--- src/rtl/axi_lite_arbiter_2to1_if.sv ---
// AXI-lite channel bundle (aw/w/b/ar/r) shared by requesters and the target.
// Latency: none, pure wiring.
// Backpressure: carries plain valid/ready pairs on every channel.
interface axi_lite_arbiter_2to1_if #(
  parameter int DATA_WIDTH = 32,
  parameter int ADDR_WIDTH = 8,
  parameter int RESP_WIDTH = 3
);
  logic [ADDR_WIDTH-1:0]   awaddr;
  logic                    awvalid;
  logic                    awready;
  logic [DATA_WIDTH-1:0]   wdata;
  logic [DATA_WIDTH/8-1:0] wstrb;
  logic                    wvalid;
  logic                    wready;
  logic [RESP_WIDTH-1:0]   bresp;
  logic                    bvalid;
  logic                    bready;
  logic [ADDR_WIDTH-1:0]   araddr;
  logic                    arvalid;
  logic                    arready;
  logic [DATA_WIDTH-1:0]   rdata;
  logic [RESP_WIDTH-1:0]   rresp;
  logic                    rvalid;
  logic                    rready;

  // Issuer of transactions.
  modport master (
    output awaddr, awvalid, input awready,
    output wdata, wstrb, wvalid, input wready,
    input  bresp, bvalid, output bready,
    output araddr, arvalid, input arready,
    input  rdata, rresp, rvalid, output rready
  );

  // Responder to transactions.
  modport slave (
    input  awaddr, awvalid, output awready,
    input  wdata, wstrb, wvalid, output wready,
    output bresp, bvalid, input bready,
    input  araddr, arvalid, output arready,
    output rdata, rresp, rvalid, input rready
  );
endinterface

--- src/rtl/axi_lite_arbiter_2to1.sv ---
// Round-robin 2:1 AXI-lite arbiter, independent write and read paths, one outstanding each.
// Latency: request sampled -> upstream ready +1, target valid +2, target ready +3, reply +4.
// Backpressure: each phase holds its valid/ready until handshake; all outputs registered.
module axi_lite_arbiter_2to1 #(
  parameter int DATA_WIDTH = 32,
  parameter int ADDR_WIDTH = 8,
  parameter int RESP_WIDTH = 3
) (
  input  logic                   axi_aclk,
  input  logic                   axi_aresetn,
  axi_lite_arbiter_2to1_if.slave  s0,
  axi_lite_arbiter_2to1_if.slave  s1,
  axi_lite_arbiter_2to1_if.master m0,
  output logic [1:0]             wr_grant,
  output logic [1:0]             rd_grant
);

  typedef enum logic [2:0] {W_IDLE, W_ACCEPT, W_ISSUE, W_RESP, W_REPLY} wr_state_t;
  typedef enum logic [2:0] {R_IDLE, R_ACCEPT, R_ISSUE, R_DATA, R_REPLY} rd_state_t;

  // Write path state
  wr_state_t               wr_state;
  logic                    wr_ptr;
  logic [1:0]              w_acc;
  logic                    m_awvalid, m_wvalid, m_bready;
  logic [ADDR_WIDTH-1:0]   m_awaddr;
  logic [DATA_WIDTH-1:0]   m_wdata;
  logic [DATA_WIDTH/8-1:0] m_wstrb;
  logic [RESP_WIDTH-1:0]   bresp_q;
  logic [1:0]              s_bvalid;

  // Read path state
  rd_state_t               rd_state;
  logic                    rd_ptr;
  logic [1:0]              r_acc;
  logic                    m_arvalid, m_rready;
  logic [ADDR_WIDTH-1:0]   m_araddr;
  logic [DATA_WIDTH-1:0]   rdata_q;
  logic [RESP_WIDTH-1:0]   rresp_q;
  logic [1:0]              s_rvalid;

  // A write is only eligible once both address and data are offered together.
  logic w_elig0, w_elig1, w_pick, w_own, w_bready;
  logic r_elig0, r_elig1, r_pick, r_own, r_rready;

  assign w_elig0  = s0.awvalid & s0.wvalid;
  assign w_elig1  = s1.awvalid & s1.wvalid;
  assign w_pick   = (w_elig0 & w_elig1) ? wr_ptr : w_elig1;
  assign w_own    = wr_grant[1];
  assign w_bready = w_own ? s1.bready : s0.bready;

  assign r_elig0  = s0.arvalid;
  assign r_elig1  = s1.arvalid;
  assign r_pick   = (r_elig0 & r_elig1) ? rd_ptr : r_elig1;
  assign r_own    = rd_grant[1];
  assign r_rready = r_own ? s1.rready : s0.rready;

  // Write FSM: grant, accept, issue aw/w independently, collect b, reply to owner.
  always_ff @(posedge axi_aclk or negedge axi_aresetn) begin
    if (!axi_aresetn) begin
      wr_state  <= W_IDLE;
      wr_ptr    <= 1'b0;
      wr_grant  <= 2'b00;
      w_acc     <= 2'b00;
      m_awvalid <= 1'b0;
      m_wvalid  <= 1'b0;
      m_bready  <= 1'b0;
      m_awaddr  <= '0;
      m_wdata   <= '0;
      m_wstrb   <= '0;
      bresp_q   <= '0;
      s_bvalid  <= 2'b00;
    end else begin
      case (wr_state)
        W_IDLE: if (w_elig0 | w_elig1) begin
          wr_grant <= w_pick ? 2'b10 : 2'b01;
          w_acc    <= w_pick ? 2'b10 : 2'b01;
          wr_state <= W_ACCEPT;
        end
        W_ACCEPT: begin
          w_acc     <= 2'b00;
          m_awaddr  <= w_own ? s1.awaddr : s0.awaddr;
          m_wdata   <= w_own ? s1.wdata  : s0.wdata;
          m_wstrb   <= w_own ? s1.wstrb  : s0.wstrb;
          m_awvalid <= 1'b1;
          m_wvalid  <= 1'b1;
          wr_state  <= W_ISSUE;
        end
        W_ISSUE: begin
          if (m0.awready) m_awvalid <= 1'b0;
          if (m0.wready)  m_wvalid  <= 1'b0;
          if ((!m_awvalid || m0.awready) && (!m_wvalid || m0.wready)) begin
            m_bready <= 1'b1;
            wr_state <= W_RESP;
          end
        end
        W_RESP: if (m0.bvalid) begin
          bresp_q  <= m0.bresp;
          m_bready <= 1'b0;
          s_bvalid <= wr_grant;
          wr_state <= W_REPLY;
        end
        W_REPLY: if (w_bready) begin
          s_bvalid <= 2'b00;
          wr_ptr   <= ~w_own;
          wr_grant <= 2'b00;
          wr_state <= W_IDLE;
        end
        default: wr_state <= W_IDLE;
      endcase
    end
  end

  // Read FSM: same shape as the write path with a single address channel.
  always_ff @(posedge axi_aclk or negedge axi_aresetn) begin
    if (!axi_aresetn) begin
      rd_state  <= R_IDLE;
      rd_ptr    <= 1'b0;
      rd_grant  <= 2'b00;
      r_acc     <= 2'b00;
      m_arvalid <= 1'b0;
      m_rready  <= 1'b0;
      m_araddr  <= '0;
      rdata_q   <= '0;
      rresp_q   <= '0;
      s_rvalid  <= 2'b00;
    end else begin
      case (rd_state)
        R_IDLE: if (r_elig0 | r_elig1) begin
          rd_grant <= r_pick ? 2'b10 : 2'b01;
          r_acc    <= r_pick ? 2'b10 : 2'b01;
          rd_state <= R_ACCEPT;
        end
        R_ACCEPT: begin
          r_acc     <= 2'b00;
          m_araddr  <= r_own ? s1.araddr : s0.araddr;
          m_arvalid <= 1'b1;
          rd_state  <= R_ISSUE;
        end
        R_ISSUE: if (m0.arready) begin
          m_arvalid <= 1'b0;
          m_rready  <= 1'b1;
          rd_state  <= R_DATA;
        end
        R_DATA: if (m0.rvalid) begin
          rdata_q  <= m0.rdata;
          rresp_q  <= m0.rresp;
          m_rready <= 1'b0;
          s_rvalid <= rd_grant;
          rd_state <= R_REPLY;
        end
        R_REPLY: if (r_rready) begin
          s_rvalid <= 2'b00;
          rd_ptr   <= ~r_own;
          rd_grant <= 2'b00;
          rd_state <= R_IDLE;
        end
        default: rd_state <= R_IDLE;
      endcase
    end
  end

  // Both requesters see the same captured response; only the owner gets valid.
  assign s0.awready = w_acc[0];
  assign s0.wready  = w_acc[0];
  assign s1.awready = w_acc[1];
  assign s1.wready  = w_acc[1];
  assign s0.bvalid  = s_bvalid[0];
  assign s1.bvalid  = s_bvalid[1];
  assign s0.bresp   = bresp_q;
  assign s1.bresp   = bresp_q;
  assign s0.arready = r_acc[0];
  assign s1.arready = r_acc[1];
  assign s0.rvalid  = s_rvalid[0];
  assign s1.rvalid  = s_rvalid[1];
  assign s0.rdata   = rdata_q;
  assign s1.rdata   = rdata_q;
  assign s0.rresp   = rresp_q;
  assign s1.rresp   = rresp_q;

  assign m0.awaddr  = m_awaddr;
  assign m0.awvalid = m_awvalid;
  assign m0.wdata   = m_wdata;
  assign m0.wstrb   = m_wstrb;
  assign m0.wvalid  = m_wvalid;
  assign m0.bready  = m_bready;
  assign m0.araddr  = m_araddr;
  assign m0.arvalid = m_arvalid;
  assign m0.rready  = m_rready;

endmodule

--- src/flat_wrapper.sv ---
// flat-port wrapper written by rule: the top's interface ports become plain ports
module axi_lite_arbiter_2to1_flat 
#(
  parameter int DATA_WIDTH = 32,
  parameter int ADDR_WIDTH = 8,
  parameter int RESP_WIDTH = 3
)
  (axi_aclk, axi_aresetn, wr_grant, rd_grant, s0_awaddr, s0_awvalid, s0_awready, s0_wdata, s0_wstrb, s0_wvalid, s0_wready, s0_bresp, s0_bvalid, s0_bready, s0_araddr, s0_arvalid, s0_arready, s0_rdata, s0_rresp, s0_rvalid, s0_rready, s1_awaddr, s1_awvalid, s1_awready, s1_wdata, s1_wstrb, s1_wvalid, s1_wready, s1_bresp, s1_bvalid, s1_bready, s1_araddr, s1_arvalid, s1_arready, s1_rdata, s1_rresp, s1_rvalid, s1_rready, m0_awaddr, m0_awvalid, m0_awready, m0_wdata, m0_wstrb, m0_wvalid, m0_wready, m0_bresp, m0_bvalid, m0_bready, m0_araddr, m0_arvalid, m0_arready, m0_rdata, m0_rresp, m0_rvalid, m0_rready);
  axi_lite_arbiter_2to1_if #(.DATA_WIDTH(DATA_WIDTH), .ADDR_WIDTH(ADDR_WIDTH), .RESP_WIDTH(RESP_WIDTH)) s0_i ();
  axi_lite_arbiter_2to1_if #(.DATA_WIDTH(DATA_WIDTH), .ADDR_WIDTH(ADDR_WIDTH), .RESP_WIDTH(RESP_WIDTH)) s1_i ();
  axi_lite_arbiter_2to1_if #(.DATA_WIDTH(DATA_WIDTH), .ADDR_WIDTH(ADDR_WIDTH), .RESP_WIDTH(RESP_WIDTH)) m0_i ();
  input  logic axi_aclk;
  input  logic axi_aresetn;
  output logic [1:0] wr_grant;
  output logic [1:0] rd_grant;
  input wire logic [$bits(s0_i.awaddr)-1:0] s0_awaddr;
  input wire logic [$bits(s0_i.awvalid)-1:0] s0_awvalid;
  output wire logic [$bits(s0_i.awready)-1:0] s0_awready;
  input wire logic [$bits(s0_i.wdata)-1:0] s0_wdata;
  input wire logic [$bits(s0_i.wstrb)-1:0] s0_wstrb;
  input wire logic [$bits(s0_i.wvalid)-1:0] s0_wvalid;
  output wire logic [$bits(s0_i.wready)-1:0] s0_wready;
  output wire logic [$bits(s0_i.bresp)-1:0] s0_bresp;
  output wire logic [$bits(s0_i.bvalid)-1:0] s0_bvalid;
  input wire logic [$bits(s0_i.bready)-1:0] s0_bready;
  input wire logic [$bits(s0_i.araddr)-1:0] s0_araddr;
  input wire logic [$bits(s0_i.arvalid)-1:0] s0_arvalid;
  output wire logic [$bits(s0_i.arready)-1:0] s0_arready;
  output wire logic [$bits(s0_i.rdata)-1:0] s0_rdata;
  output wire logic [$bits(s0_i.rresp)-1:0] s0_rresp;
  output wire logic [$bits(s0_i.rvalid)-1:0] s0_rvalid;
  input wire logic [$bits(s0_i.rready)-1:0] s0_rready;
  input wire logic [$bits(s1_i.awaddr)-1:0] s1_awaddr;
  input wire logic [$bits(s1_i.awvalid)-1:0] s1_awvalid;
  output wire logic [$bits(s1_i.awready)-1:0] s1_awready;
  input wire logic [$bits(s1_i.wdata)-1:0] s1_wdata;
  input wire logic [$bits(s1_i.wstrb)-1:0] s1_wstrb;
  input wire logic [$bits(s1_i.wvalid)-1:0] s1_wvalid;
  output wire logic [$bits(s1_i.wready)-1:0] s1_wready;
  output wire logic [$bits(s1_i.bresp)-1:0] s1_bresp;
  output wire logic [$bits(s1_i.bvalid)-1:0] s1_bvalid;
  input wire logic [$bits(s1_i.bready)-1:0] s1_bready;
  input wire logic [$bits(s1_i.araddr)-1:0] s1_araddr;
  input wire logic [$bits(s1_i.arvalid)-1:0] s1_arvalid;
  output wire logic [$bits(s1_i.arready)-1:0] s1_arready;
  output wire logic [$bits(s1_i.rdata)-1:0] s1_rdata;
  output wire logic [$bits(s1_i.rresp)-1:0] s1_rresp;
  output wire logic [$bits(s1_i.rvalid)-1:0] s1_rvalid;
  input wire logic [$bits(s1_i.rready)-1:0] s1_rready;
  output wire logic [$bits(m0_i.awaddr)-1:0] m0_awaddr;
  output wire logic [$bits(m0_i.awvalid)-1:0] m0_awvalid;
  input wire logic [$bits(m0_i.awready)-1:0] m0_awready;
  output wire logic [$bits(m0_i.wdata)-1:0] m0_wdata;
  output wire logic [$bits(m0_i.wstrb)-1:0] m0_wstrb;
  output wire logic [$bits(m0_i.wvalid)-1:0] m0_wvalid;
  input wire logic [$bits(m0_i.wready)-1:0] m0_wready;
  input wire logic [$bits(m0_i.bresp)-1:0] m0_bresp;
  input wire logic [$bits(m0_i.bvalid)-1:0] m0_bvalid;
  output wire logic [$bits(m0_i.bready)-1:0] m0_bready;
  output wire logic [$bits(m0_i.araddr)-1:0] m0_araddr;
  output wire logic [$bits(m0_i.arvalid)-1:0] m0_arvalid;
  input wire logic [$bits(m0_i.arready)-1:0] m0_arready;
  input wire logic [$bits(m0_i.rdata)-1:0] m0_rdata;
  input wire logic [$bits(m0_i.rresp)-1:0] m0_rresp;
  input wire logic [$bits(m0_i.rvalid)-1:0] m0_rvalid;
  output wire logic [$bits(m0_i.rready)-1:0] m0_rready;
  assign s0_i.awaddr = s0_awaddr;
  assign s0_i.awvalid = s0_awvalid;
  assign s0_awready = s0_i.awready;
  assign s0_i.wdata = s0_wdata;
  assign s0_i.wstrb = s0_wstrb;
  assign s0_i.wvalid = s0_wvalid;
  assign s0_wready = s0_i.wready;
  assign s0_bresp = s0_i.bresp;
  assign s0_bvalid = s0_i.bvalid;
  assign s0_i.bready = s0_bready;
  assign s0_i.araddr = s0_araddr;
  assign s0_i.arvalid = s0_arvalid;
  assign s0_arready = s0_i.arready;
  assign s0_rdata = s0_i.rdata;
  assign s0_rresp = s0_i.rresp;
  assign s0_rvalid = s0_i.rvalid;
  assign s0_i.rready = s0_rready;
  assign s1_i.awaddr = s1_awaddr;
  assign s1_i.awvalid = s1_awvalid;
  assign s1_awready = s1_i.awready;
  assign s1_i.wdata = s1_wdata;
  assign s1_i.wstrb = s1_wstrb;
  assign s1_i.wvalid = s1_wvalid;
  assign s1_wready = s1_i.wready;
  assign s1_bresp = s1_i.bresp;
  assign s1_bvalid = s1_i.bvalid;
  assign s1_i.bready = s1_bready;
  assign s1_i.araddr = s1_araddr;
  assign s1_i.arvalid = s1_arvalid;
  assign s1_arready = s1_i.arready;
  assign s1_rdata = s1_i.rdata;
  assign s1_rresp = s1_i.rresp;
  assign s1_rvalid = s1_i.rvalid;
  assign s1_i.rready = s1_rready;
  assign m0_awaddr = m0_i.awaddr;
  assign m0_awvalid = m0_i.awvalid;
  assign m0_i.awready = m0_awready;
  assign m0_wdata = m0_i.wdata;
  assign m0_wstrb = m0_i.wstrb;
  assign m0_wvalid = m0_i.wvalid;
  assign m0_i.wready = m0_wready;
  assign m0_i.bresp = m0_bresp;
  assign m0_i.bvalid = m0_bvalid;
  assign m0_bready = m0_i.bready;
  assign m0_araddr = m0_i.araddr;
  assign m0_arvalid = m0_i.arvalid;
  assign m0_i.arready = m0_arready;
  assign m0_i.rdata = m0_rdata;
  assign m0_i.rresp = m0_rresp;
  assign m0_i.rvalid = m0_rvalid;
  assign m0_rready = m0_i.rready;
  axi_lite_arbiter_2to1 #(.DATA_WIDTH(DATA_WIDTH), .ADDR_WIDTH(ADDR_WIDTH), .RESP_WIDTH(RESP_WIDTH)) u_core (.axi_aclk(axi_aclk), .axi_aresetn(axi_aresetn), .s0(s0_i), .s1(s1_i), .m0(m0_i), .wr_grant(wr_grant), .rd_grant(rd_grant));
endmodule
--- config.mk ---
export PLATFORM = ihp-sg13g2
export DESIGN_NAME = axi_lite_arbiter_2to1_flat
export DESIGN_NICKNAME = d
export VERILOG_FILES = /design/src/rtl/axi_lite_arbiter_2to1_if.sv /design/src/rtl/axi_lite_arbiter_2to1.sv /design/src/flat_wrapper.sv
export SDC_FILE = /design/constraint.sdc
export NUM_CORES = 1
export LEC_CHECK = 0
export ABC_AREA = 1
export BUFFER_PORTS_ARGS = -buffer_cell sg13g2_buf_1
export CAP_MARGIN = 20
export CELL_PAD_IN_SITES_DETAIL_PLACEMENT = 1
export CELL_PAD_IN_SITES_GLOBAL_PLACEMENT = 2
export CORE_ASPECT_RATIO = 1.25
export CORE_MARGIN = 17
export CORE_UTILIZATION = 31
export CTS_BUF_LIST = sg13g2_buf_8 sg13g2_buf_16
export DETAILED_ROUTE_END_ITERATION = 12
export GPL_ROUTABILITY_DRIVEN = 0
export PLACE_DENSITY_LB_ADDON = 0.1
export SKIP_CTS_REPAIR_TIMING = 1
export SLEW_MARGIN = 25
export SYNTH_ARGS = -nofsm -noshare
export SYNTH_HDL_FRONTEND = slang
export SYNTH_SLANG_ARGS = --single-unit
export TNS_END_PERCENT = 50
--- constraint.sdc ---
create_clock -name axi_aclk -period 2.5 [get_ports axi_aclk]
set_input_delay 0.375 -clock axi_aclk [delete_from_list [all_inputs] [get_ports axi_aclk]]
set_output_delay 0.375 -clock axi_aclk [all_outputs]
set_load 0.03 [all_outputs]
--- ihp-sg13g2_excerpts/config.mk ---
# Some lines of ihp-sg13g2/config.mk
# The design's config.mk overrides what is set with ?=.
export DONT_USE_CELLS += \
sg13g2_lgcp_1 \
sg13g2_sighold \
sg13g2_slgcp_1 \
sg13g2_dfrbp_2
export IO_PLACER_V ?= Metal2
export IO_PLACER_H ?= Metal3
export CORE_MARGIN ?= 17.5
export PLACE_DENSITY ?= 0.65
export MIN_ROUTING_LAYER    ?= Metal2
export MAX_ROUTING_LAYER    ?= Metal5
--- ihp-sg13g2_excerpts/tech.lef ---
# Some lines of ihp-sg13g2/lef/sg13g2_tech.lef
LAYER Metal2
  TYPE ROUTING ;
  DIRECTION VERTICAL ;
  PITCH 0.48 ;
  WIDTH 0.20 ;
END Metal2
LAYER Metal3
  TYPE ROUTING ;
  DIRECTION HORIZONTAL ;
  PITCH 0.42 ;
  WIDTH 0.20 ;
END Metal3
LAYER Metal4
  TYPE ROUTING ;
  DIRECTION VERTICAL ;
  PITCH 0.48 ;
  WIDTH 0.20 ;
END Metal4
LAYER Metal5
  TYPE ROUTING ;
  DIRECTION HORIZONTAL ;
  PITCH 0.42 ;
  WIDTH 0.20 ;
END Metal5
# Some lines of ihp-sg13g2/lef/sg13g2_stdcell.lef
SITE CoreSite
  CLASS CORE ;
  SIZE 0.48 BY 3.78 ;
END CoreSite
--- ihp-sg13g2_excerpts/setRC.tcl ---
# Some lines of ihp-sg13g2/setRC.tcl
# kohm/um and pF/um, for estimates until the routed wires are extracted.
set_layer_rc -layer Metal2 -resistance 2.53519E-03 -capacitance 1.69121E-04
set_layer_rc -layer Metal3 -resistance 1.54329E-03 -capacitance 1.82832E-04
set_layer_rc -layer Metal4 -resistance 6.31424E-04 -capacitance 1.66454E-04
set_layer_rc -layer Metal5 -resistance 6.84051E-04 -capacitance 8.57431E-05
set_wire_rc -signal -resistance 2.07259E-03 -capacitance 1.73072E-04
set_wire_rc -clock -resistance 2.48603E-03 -capacitance 1.44812E-04
--- ihp-sg13g2_excerpts/cells.lib ---
/* Parts of the Liberty data used for synthesis and timing (excerpt, values as in the source).
   Cells: for some kinds of gate, the type with the most instances after synthesis (run 1). Some
   cells of the worst setup path after synthesis (run 1) are included. Some of that path's arcs have
   their delay table, with only the index points near the path's slews and loads. Where several
   tables fit an arc's edges, the slowest sets its delay; tables that set no delay on this path are
   left out. Other cells, attributes and tables are omitted. */
/* ihp-sg13g2/lib/sg13g2_stdcell_typ_1p20V_25C.lib */
library (sg13g2_stdcell_typ_1p20V_25C) {
  delay_model : table_lookup;
  capacitive_load_unit (1,pf);
  leakage_power_unit : "1pW";
  time_unit : "1ns";
  voltage_unit : "1V";
  input_threshold_pct_fall : 50;
  input_threshold_pct_rise : 50;
  nom_temperature : 25;
  nom_voltage : 1.2;
  output_threshold_pct_fall : 50;
  output_threshold_pct_rise : 50;
  slew_lower_threshold_pct_fall : 20;
  slew_lower_threshold_pct_rise : 20;
  slew_upper_threshold_pct_fall : 80;
  slew_upper_threshold_pct_rise : 80;
  operating_conditions (sg13g2_stdcell_typ_1p20V_25C) {
    process : 1;
    temperature : 25;
    voltage : 1.2;
  }
  lu_table_template (TIMING_DELAY_7x7ds1) {
    variable_1 : input_net_transition;
    variable_2 : total_output_net_capacitance;
  }
  cell (sg13g2_buf_16) {
    area : 45.36;
    pin (X) {
      direction : "output";
      function : "A";
      timing () {
        related_pin : "A";
        timing_sense : positive_unate;
        timing_type : combinational;
        cell_rise (TIMING_DELAY_7x7ds1) {
          index_1 ("0.0186, 0.0966");
          index_2 ("0.001, 0.3744, 0.624");
          values ( \
            "0.0559696, 0.129942, 0.174003", \
            "0.09361, 0.168776, 0.212744" \
          );
        }
      }
    }
    pin (A) {
      direction : "input";
      capacitance : 0.0170499;
      rise_capacitance : 0.0173358;
      fall_capacitance : 0.016764;
    }
  }
  cell (sg13g2_buf_4) {
    area : 14.5152;
    pin (X) {
      direction : "output";
      function : "A";
      timing () {
        related_pin : "A";
        timing_sense : positive_unate;
        timing_type : combinational;
        cell_rise (TIMING_DELAY_7x7ds1) {
          index_1 ("0.0186, 0.0966");
          index_2 ("0.001, 0.0936, 0.156");
          values ( \
            "0.0708627, 0.146472, 0.190494", \
            "0.112562, 0.189354, 0.233147" \
          );
        }
      }
    }
    pin (A) {
      direction : "input";
      capacitance : 0.00370215;
      rise_capacitance : 0.0038592;
      fall_capacitance : 0.00354511;
    }
  }
  cell (sg13g2_dfrbpq_1) {
    area : 48.9888;
    cell_leakage_power : 510.516;
    pin (Q) {
      direction : "output";
      function : "IQ";
    }
    pin (CLK) {
      direction : "input";
      capacitance : 0.00276968;
      rise_capacitance : 0.00296935;
      fall_capacitance : 0.00253673;
    }
    pin (D) {
      direction : "input";
      capacitance : 0.00141962;
      rise_capacitance : 0.00140953;
      fall_capacitance : 0.00142972;
    }
    pin (RESET_B) {
      direction : "input";
      capacitance : 0.00508666;
      rise_capacitance : 0.00509659;
      fall_capacitance : 0.00507838;
    }
    ff (IQ,IQN) {
      clear : "RESET_B'";
      clocked_on : "CLK";
      next_state : "D";
    }
  }
  cell (sg13g2_mux2_1) {
    area : 18.144;
    pin (X) {
      direction : "output";
      function : "(!S*A0)+(S*A1)";
      timing () {
        related_pin : "S";
        timing_sense : negative_unate;
        timing_type : combinational;
        when : "(A0 * !A1)";
        cell_fall (TIMING_DELAY_7x7ds1) {
          index_1 ("0.0186, 0.0966");
          index_2 ("0.001, 0.0234");
          values ( \
            "0.138607, 0.204684", \
            "0.171992, 0.237997" \
          );
        }
      }
    }
    pin (A0) {
      direction : "input";
      capacitance : 0.00278055;
      rise_capacitance : 0.00282301;
      fall_capacitance : 0.00273808;
    }
    pin (A1) {
      direction : "input";
      capacitance : 0.00288461;
      rise_capacitance : 0.0029269;
      fall_capacitance : 0.00284232;
    }
    pin (S) {
      direction : "input";
      capacitance : 0.00505031;
      rise_capacitance : 0.00509659;
      fall_capacitance : 0.00500403;
    }
  }
  cell (sg13g2_nand2b_1) {
    area : 9.072;
    cell_leakage_power : 128.618;
    pin (Y) {
      direction : "output";
      function : "!(!A_N*B)";
    }
    pin (A_N) {
      direction : "input";
      capacitance : 0.00224218;
      rise_capacitance : 0.0022721;
      fall_capacitance : 0.00221226;
    }
    pin (B) {
      direction : "input";
      capacitance : 0.00302537;
      rise_capacitance : 0.00314371;
      fall_capacitance : 0.00290704;
    }
  }
  cell (sg13g2_nand3_1) {
    area : 9.072;
    pin (Y) {
      direction : "output";
      function : "!(A*B*C)";
      timing () {
        related_pin : "C";
        timing_sense : negative_unate;
        timing_type : combinational;
        cell_rise (TIMING_DELAY_7x7ds1) {
          index_1 ("0.0186, 0.0966");
          index_2 ("0.001, 0.0234");
          values ( \
            "0.0313866, 0.0958941", \
            "0.0617536, 0.139592" \
          );
        }
      }
    }
    pin (A) {
      direction : "input";
      capacitance : 0.00287977;
      rise_capacitance : 0.00291574;
      fall_capacitance : 0.0028438;
    }
    pin (B) {
      direction : "input";
      capacitance : 0.00300949;
      rise_capacitance : 0.00311491;
      fall_capacitance : 0.00290407;
    }
    pin (C) {
      direction : "input";
      capacitance : 0.00297917;
      rise_capacitance : 0.00310025;
      fall_capacitance : 0.00285809;
    }
  }
  cell (sg13g2_nor2_1) {
    area : 7.2576;
    cell_leakage_power : 82.9235;
    pin (Y) {
      direction : "output";
      function : "!(A+B)";
    }
    pin (A) {
      direction : "input";
      capacitance : 0.00304068;
      rise_capacitance : 0.00301218;
      fall_capacitance : 0.00306918;
    }
    pin (B) {
      direction : "input";
      capacitance : 0.00291906;
      rise_capacitance : 0.00299277;
      fall_capacitance : 0.00284534;
    }
  }
  cell (sg13g2_o21ai_1) {
    area : 9.072;
    cell_leakage_power : 126.64;
    pin (Y) {
      direction : "output";
      function : "!((A1+A2)*B1)";
    }
    pin (A1) {
      direction : "input";
      capacitance : 0.00337155;
      rise_capacitance : 0.00346418;
      fall_capacitance : 0.00327892;
    }
    pin (A2) {
      direction : "input";
      capacitance : 0.0033406;
      rise_capacitance : 0.00352754;
      fall_capacitance : 0.00315366;
    }
    pin (B1) {
      direction : "input";
      capacitance : 0.00320963;
      rise_capacitance : 0.00329962;
      fall_capacitance : 0.00311964;
    }
  }
}
## Word-level counts from Yosys, hierarchy flattened

Cells that the tools add are included.

- Eq/ne operators: 18
- Muxes and demuxes: 44
- Bitwise gates (word level): 8
- Reduce and logical (&&, ||, !) cells: 34

Operators by type and width:

| kind | count |
|---|---|
| 2-to-1 mux 32 bit | 1 |
| one-hot mux 3 bit (5 select lines) | 2 |
| 2-to-1 mux 3 bit | 8 |
| one-hot mux 2 bit (2 select lines) | 6 |
| nonzero test 2 bit | 10 |
| AND reduction 2 bit | 9 |
| AND reduction 3 bit | 6 |
| 2-to-1 mux 2 bit | 8 |
| 2-to-1 mux 8 bit | 2 |
| equality test 3 x 2 -> 1 bit (second input constant) | 4 |
| 2-to-1 mux 1 bit | 11 |
| inequality test 2 x 1 -> 1 bit (second input constant) | 5 |
| inequality test 2 bit (second input constant) | 5 |
| one-hot mux 1 bit (2 select lines) | 5 |
| AND reduction 4 bit | 2 |
| equality test 3 x 1 -> 1 bit (second input constant) | 2 |
| equality test 3 bit (second input constant) | 2 |
| logical NOT 3 bit | 2 |
| bitwise AND 1 bit | 4 |
| 2-to-1 mux 4 bit | 1 |
| logical NOT 1 bit | 2 |
| logical OR 1 bit | 2 |
| NOT 1 bit | 2 |
| bitwise OR 1 bit | 2 |
| logical AND 1 bit | 1 |

- Bits in registers: 115
- Input port bits: 159
- Output and inout port bits: 147
- Logic and storage cells: 126

## Logic depth before layout (Yosys ltp)

Gate-level depths: netlist (run 1).

- Word-level depth: 6
- Mapped depth: 8

## Worst setup path before layout (run 1)

OpenSTA, ideal clock, no wires.

- Path kind: input port to flip-flop
- Start: in m0_rvalid
- End: reg u_core.rdata_q[0] (netlist: u_core.s0.rdata[0])
- Library setup time: 0.123 ns
- Data arrival time: 0.793 ns
- Required time: 2.377 ns
- Setup slack: 1.585 ns
- Stages: 4
- Buffers on the path: 2
- Cell sequence: nand3_1 -> buf_4 -> buf_16 -> mux2_1

- Word-level cells in the longest chain between the ends: 1

Ends and longest elaborated chain:

| element | RTL line | RTL |
|---|---|---|
| start, declared | flat_wrapper.sv:65 | `input wire logic [$bits(m0_i.rvalid)-1:0] m0_rvalid;` |
| AND reduction 2 bit (no line) | - |  |
| end signal, assigned | axi_lite_arbiter_2to1.sv:146 | `rdata_q <= m0.rdata;` |
| end, declared | axi_lite_arbiter_2to1.sv:38 | `logic [DATA_WIDTH-1:0] rdata_q;` |

Every way passes these cells.
A chain may end at the register's enable or synchronous reset.

## Worst setup path after layout (run 1)

- Start: reg u_core.wr_state[2]
- End: reg u_core.m_wdata[31] (netlist: u_core.m0.wdata[31])

- Word-level cells in the longest chain between the ends: 1

Ends and longest elaborated chain:

| element | RTL line | RTL |
|---|---|---|
| start, declared | axi_lite_arbiter_2to1.sv:22 | `wr_state_t wr_state;` |
| start signal, assigned | axi_lite_arbiter_2to1.sv:61 | `wr_state <= W_IDLE;` |
| start signal, assigned | axi_lite_arbiter_2to1.sv:78 | `wr_state <= W_ACCEPT;` |
| start signal, assigned | axi_lite_arbiter_2to1.sv:87 | `wr_state <= W_ISSUE;` |
| equality test 3 x 1 -> 1 bit | axi_lite_arbiter_2to1.sv:74 | `case (wr_state)` |
| end signal, assigned | axi_lite_arbiter_2to1.sv:83 | `m_wdata <= w_own ? s1.wdata : s0.wdata;` |
| end, declared | axi_lite_arbiter_2to1.sv:27 | `logic [DATA_WIDTH-1:0] m_wdata;` |

Every way passes these cells.

## The excerpt's cells in the synthesized netlist (run 1)

Cells by type:

| cell type | count | area of all instances (um2) |
|---|---|---|
| dfrbpq_1 | 115 | 5633.7 |
| nor2_1 | 74 | 537.1 |
| o21ai_1 | 62 | 562.5 |
| nand2b_1 | 56 | 508.0 |
| mux2_1 | 38 | 689.5 |
| nand3_1 | 12 | 108.9 |
| buf_16 | 4 | 181.4 |
| buf_4 | 3 | 43.5 |
| types not in the excerpt (15) | 197 | 1745.4 |
| all cells | 561 | 10010.0 |

## Slew, load and delay along the worst setup path after synthesis (run 1)

OpenSTA, ideal clock, no wires.

- Path kind: input port to flip-flop
- Input arrival: 0.3750 ns

Arc by arc:

| cell type | arc | edge in and out | input slew (ns) | output load (pF) | arc delay (ns) |
|---|---|---|---|---|---|
| nand3_1 | C -> Y | fall -> rise | 0.0000 | 0.0039 | 0.0320 |
| buf_4 | A -> X | rise -> rise | 0.0424 | 0.0725 | 0.1422 |
| buf_16 | A -> X | rise -> rise | 0.0873 | 0.0510 | 0.0992 |
| mux2_1 | S -> X | rise -> fall | 0.0296 | 0.0014 | 0.1446 |

- Data arrival time: 0.7929 ns
- Required time: 2.3774 ns
- Setup slack: 1.5845 ns

==> impl_metrics.ini, run 1 <==
[run_status]
outcome = finished, violations left
violations = fanout limit

[logic_synthesis]
synth_top_cell_by_area = dfrbpq_1
yosysMostFrequentCell = dfrbpq_1
synthCells = 561
ys.flop_type = dfrbpq_1
netlist_area_um2 = 10000
ys_warn_count = 1
synthTopCellsByCount = dfrbpq_1, nor2_1, o21ai_1
synth_top_area_frac = 0.563
seq_area_frac_synth = 0.563
yosysUniqueCellTypes = 23
syn_nets = 720
synth_area_leaders = dfrbpq_1, mux2_1, o21ai_1
synth.avg_cell_area_um2 = 17.8
ys_seq_elements = 115

[clocking]
cts_inserted_buffers = 49
clockRootBuffer = buf_8
clkSlewWorstSetupHoldPaths_ns = 0.03
cts.path.max_buffers = 3
clk_latency_ns = 0.37
cts_tree = built
cts_sinks = 115
htree_num_levels = 5

[finish]
layout-drive-gt1-share = 0.0687
final_area_um2 = 13400
fillers = 2220
nets = 1065
area_delta_synth_final_pct = 33.6
diodes = 0

[job]
drv_cap = 0

[sta]
max_freq_mhz = 700
drv_fanout = 1
slew_headroom = 0.839
skew_ns = 0.0119
fin_crit_sh = 0.572
setup_viol = 0
hold_viol_final = 0
worstMarginPinSlew_ns = 0.405
grt_setup_unrepaired = false
maxSlewViolCount = 0
final.min_clock_period_ns = 1.43
tns_ns = 0

[detailed_routing]
antenna_left = 0
first_pass_iters = 4
wl_per_cell_um = 30.0
viasPerCell = 5.31
post-route-drc-count = 0
drt-initial-drc-count = 159
vias = 4869
drt_wl_total_mm = 27.5

[worst_setup_path]
slowest_stage = buf_1
regToRegSetupSlack_ns = 1.07
startpoint = u_core.wr_state[2]
cp.required_ns = 2.74
critPathArrivalTime_ns = 1.67
endpoint = u_core.m0.wdata[31]
r2r-end = u_core.m0.wdata[31]
cp-end-kind = flip-flop
crit_top_cell = buf_1
path_cells = inv_1, nand2_1, nor2_2, buf_1, buf_1, buf_1, nor2_1, a21oi_1
path_class = reg2reg
r2r_start = u_core.wr_state[2]
rr_worst_depth = 8
slowest_delay_ns = 0.22
critPathLaunchType = flip-flop
worstPathMaxFanout = 8

[global_routing]
grt_max_degree = 17
antenna_found_initial = 0
grt_pass1_wl_mm = 41.1
first_global_vias = 5433
grt.total_usage = 0.0810
grt_overflow = 0

[power]
leakage_nw = 1140
vdd_drop_max_mv = 9.17
powerDensity_nw_per_um2 = 738

[place]
postPlaceCellArea_um2 = 11800
dp.final_hpwl_mm = 23.0
io_buffers = 305

[floorplanning]
io_pins = 306
dieArea_um2 = 45700
tap_cells = 0
die_x_um = 195
core.rowCount = 52
core_um2 = 31500
fp.dieH_um = 235
start_util = 0.318

[hold_path]
hp-start = m0_bresp[2]
min_path_type = in2reg
-- final cells by class --
class | instances | area, um^2 | share of cell area
clock inverters | 13 | 70.8 | 0.00529
multi-input cells | 354 | 3380 | 0.253
repair buffers | 361 | 2630 | 0.196
inverters | 25 | 154 | 0.0115
flip-flops and latches | 115 | 5630 | 0.421
clock buffers | 49 | 1500 | 0.112
-- power by group --
group / switching (W) / internal [W]
clock network: 0.000744 / 0.00191
registers: 0.000355 / 0.00366
logic: 0.00221 / 0.000988
-- placed cells by master (no fill, tap or decap), types with 12 or more instances in the layout --
cell,instances
inv_1,34
buf_1,357
a21oi_1,53
nand3_1,12
nor2_1,74
dfrbpq_1,115
buf_8,33
mux2_1,38
buf_16,16
nand2b_1,56
o21ai_1,62
nand2_1,42
-- flip-flops by register name (all words and copies together) (netlist names) --
| register | flops |
|---|---|
| u_core.m0.araddr | 8 |
| u_core.m0.arvalid | 1 |
| u_core.m0.awaddr | 8 |
| u_core.m0.awvalid | 1 |
| u_core.m0.bready | 1 |
| u_core.m0.rready | 1 |
| u_core.m0.wdata | 32 |
| u_core.m0.wstrb | 4 |
| u_core.m0.wvalid | 1 |
| u_core.r_acc | 2 |
| u_core.rd_grant | 2 |
| u_core.rd_ptr | 1 |
| u_core.rd_state | 3 |
| u_core.s0.bresp | 3 |
| u_core.s0.rdata | 32 |
| u_core.s0.rresp | 3 |
| u_core.s_bvalid | 2 |
| u_core.s_rvalid | 2 |
| u_core.w_acc | 2 |
| u_core.wr_grant | 2 |
| u_core.wr_ptr | 1 |
| u_core.wr_state | 3 |
-- worst min path at each step --
| stage | end | slack (ns) | cells past startpoint |
|---|---|---|---|
| after floorplan | u_core.rd_ptr | 0.27 | 2 |
| after global placement | u_core.s_rvalid[1] | 0.28 | 2 |
| after detailed placement | u_core.m0.wdata[14] | 0.29 | 2 |
| after CTS | u_core.s0.bresp[2] | 0.17 | 2 |
| after global routing | u_core.s0.bresp[2] | 0.15 | 2 |
| final | u_core.s0.bresp[2] | 0.19 | 2 |
-- stage by stage --
stage          instances  hold WS, ns  setup WS [ns]  power, W  utilization
2_1_floorplan        561        0.270           1.58   0.00643            -
3_3_place_gp         855        0.285           1.07   0.00721        0.374
3_5_place_dp         855        0.292           1.01   0.00730        0.374
4_1_cts              917        0.169           1.06   0.00999        0.424
5_1_grt              917        0.154          0.891    0.0104        0.424
6_report             917        0.192           1.07   0.00987        0.424
-- critical path: cells and delay by family, from the launching register on --
kind | cells | cell delay, ns
flip-flops | 1 | 0.20
buffers and inverters | 4 | 0.67
AND/OR/NAND/NOR | 3 | 0.36
AO/OA/AOI/OAI | 1 | 0.07
-- layer usage --
| metal | track usage | wire [um] | up-vias |
|---|---|---|---|
| Metal2 | 0.201 | 14700 | 2241 |
| Metal5 | 0 | 0 | - |
| Metal3 | 0.131 | 12700 | 24 |
| Metal4 | 0 | 114 | 0 |
| Metal1 | - | - | 2604 |
-- cells by family after synthesis --
family	after synthesis	synth area share
compound gates	120	0.110
buf+inv	92	0.0995
flops	115	0.563
mux	38	0.0689
simple gates	196	0.159
No activity file was read; power rests on OpenSTA's default activity.
==> run 2: changes to the inputs <==
--- a/config.mk
+++ b/config.mk
@@ -12,7 +12,7 @@
 export CELL_PAD_IN_SITES_GLOBAL_PLACEMENT = 2
 export CORE_ASPECT_RATIO = 1.25
 export CORE_MARGIN = 17
-export CORE_UTILIZATION = 31
+export CORE_UTILIZATION = 29
 export CTS_BUF_LIST = sg13g2_buf_8 sg13g2_buf_16
 export DETAILED_ROUTE_END_ITERATION = 12
 export GPL_ROUTABILITY_DRIVEN = 0
==> constraint.sdc (replaced) <==
create_clock -name axi_aclk -period 1.5 [get_ports axi_aclk]
set_input_delay 0.225 -clock axi_aclk [delete_from_list [all_inputs] [get_ports axi_aclk]]
set_output_delay 0.225 -clock axi_aclk [all_outputs]
set_load 0.03 [all_outputs]
==> impl_metrics.ini, run 2 (synthesis gave the netlist of run 1 again) <==
[clocking]
cts_inserted_buffers = 49
clkSlewWorstSetupHoldPaths_ns = 0.02
cts.path.max_buffers = 3
clk_latency_ns = 0.37
cts_tree = built
clockRootBuffer = buf_8
cts_sinks = 115
htree_num_levels = 5

[global_routing]
grt_overflow = 0
grtUsagemetal2 = 0.174
grt.total_usage = 0.0746
grt_use_metal3 = 0.129
antenna_found_initial = 0
first_global_vias = 5530
metal4_usage = 0
grt_pass1_wl_mm = 40.3
grt-busiest-layer = Metal2
grt_max_degree = 17

[run_status]
violations = fanout limit
outcome = finished, violations left

[finish]
final_common_cell = buf_1
nets = 1077
final_cell_mix = buf_1, dfrbpq_1, nor2_1
final_area_um2 = 13600
multi_input_area_um2 = 3380
layout-drive-gt1-share = 0.0840
layout.area.seq_um2 = 5630
diodes = 0
final_util = 0.401
fillers = 2412
area_delta_synth_final_pct = 35.5

[sta]
hold_viol_final = 0
maxSlewViolCount = 0
slew_headroom = 0.851
skew_ns = 0.00415
fin_crit_sh = 0.742
setup_viol = 0
fin_hold_ws_ns = 0.0487
grt_setup_unrepaired = false
drv_fanout = 1
final.min_clock_period_ns = 1.11
tns_ns = 0
worstMarginPinSlew_ns = 0.374
max_freq_mhz = 898

[power]
powerDensity_nw_per_um2 = 1210
vdd_drop_max_mv = 20.5
leakage_nw = 1270

[floorplanning]
core.rowCount = 54
core_um2 = 33800
io_pins = 306
start_util = 0.296
tap_cells = 0
fp.dieH_um = 242
dieArea_um2 = 48400
die_x_um = 200

[detailed_routing]
vias = 4849
antenna_left = 0
dr_wl_metal3_mm = 13.3
wl_per_cell_um = 29.5
wl_metal4_um = 45
drt-initial-drc-count = 155
post-route-drc-count = 0
first_pass_iters = 4
metal2_length_mm = 14.0
viasPerCell = 5.22
drt_wl_total_mm = 27.4

[hold_path]
hp-start = m0_rdata[16]
whs_endpoint = u_core.s0.rdata[16]
min_path_type = in2reg
holdPathStages = 2

[place]
dp.final_hpwl_mm = 22.8
io_buffers = 305
postPlaceCellArea_um2 = 12000

[job]
drv_cap = 0

[worst_setup_path]
slowest_stage = dfrbpq_1
r2r_start = u_core.rd_state[1]
critPathLaunchType = flip-flop
r2r-end = u_core.s0.rdata[10]
cp-end-kind = flip-flop
crit_buf_inv = 2
critPathArrivalTime_ns = 1.36
rr_worst_depth = 5
cp_top_family = buffers and inverters
path_class = reg2reg
regToRegSetupSlack_ns = 0.39
cp.required_ns = 1.75
worstPathMaxFanout = 8
slowest_delay_ns = 0.23
path_cells = nor2b_2, nand3_1, buf_4, buf_2, mux2_1
run 2: worst register-to-register path, stage delays in order (launching register included):
cell and delay (ns):
dfrbpq_1 0.23, nor2b_2 0.13, nand3_1 0.16, buf_4 0.16, buf_2 0.15, mux2_1 0.16
run 2: per-layer routing:
layer	share of wire	up-vias
Metal1	-	2631
Metal3	0.49	12
Metal2	0.51	2206
Metal4	0.0016	0
Metal5	0	-
run 2: area by class of cell:
type	count	share of cell area
Sequential cell	115	0.415
Multi-Input combinational cell	354	0.249
Timing Repair Buffer	373	0.208
Clock buffer	49	0.111
Inverter	25	0.0114
Clock inverter	13	0.00522
run 2: power breakdown:
| group | internal, W | switching (W) | total (W) |
|---|---|---|---|
| clock network | 0.00318 | 0.00124 | 0.00442 |
| registers | 0.00610 | 0.000574 | 0.00668 |
| logic | 0.00169 | 0.00367 | 0.00536 |
run 2: stage by stage:
step,power (W),setup WS (ns),std cells
3_3_place_gp,0.0121,0.438,866
6_report,0.0165,0.386,929
2_1_floorplan,0.0107,0.656,561
3_5_place_dp,0.0122,0.184,867
5_1_grt,0.0174,0.264,929
4_1_cts,0.0167,0.365,929
run 2: worst max-delay path by stage:
stage	from	endpoint	slack (ns)	cells after the start
after CTS	u_core.rd_state[1]	u_core.s0.rdata[10]	0.37	5
after global routing	u_core.rd_state[1]	u_core.s0.rdata[10]	0.26	5
after global placement	u_core.rd_state[1]	u_core.s0.rdata[11]	0.44	5
final	u_core.rd_state[1]	u_core.s0.rdata[10]	0.39	5
after floorplan	u_core.rd_state[1]	u_core.s0.rdata[0]	0.66	5
after detailed placement	axi_aresetn	u_core.m0.wdata[29]	0.18	4
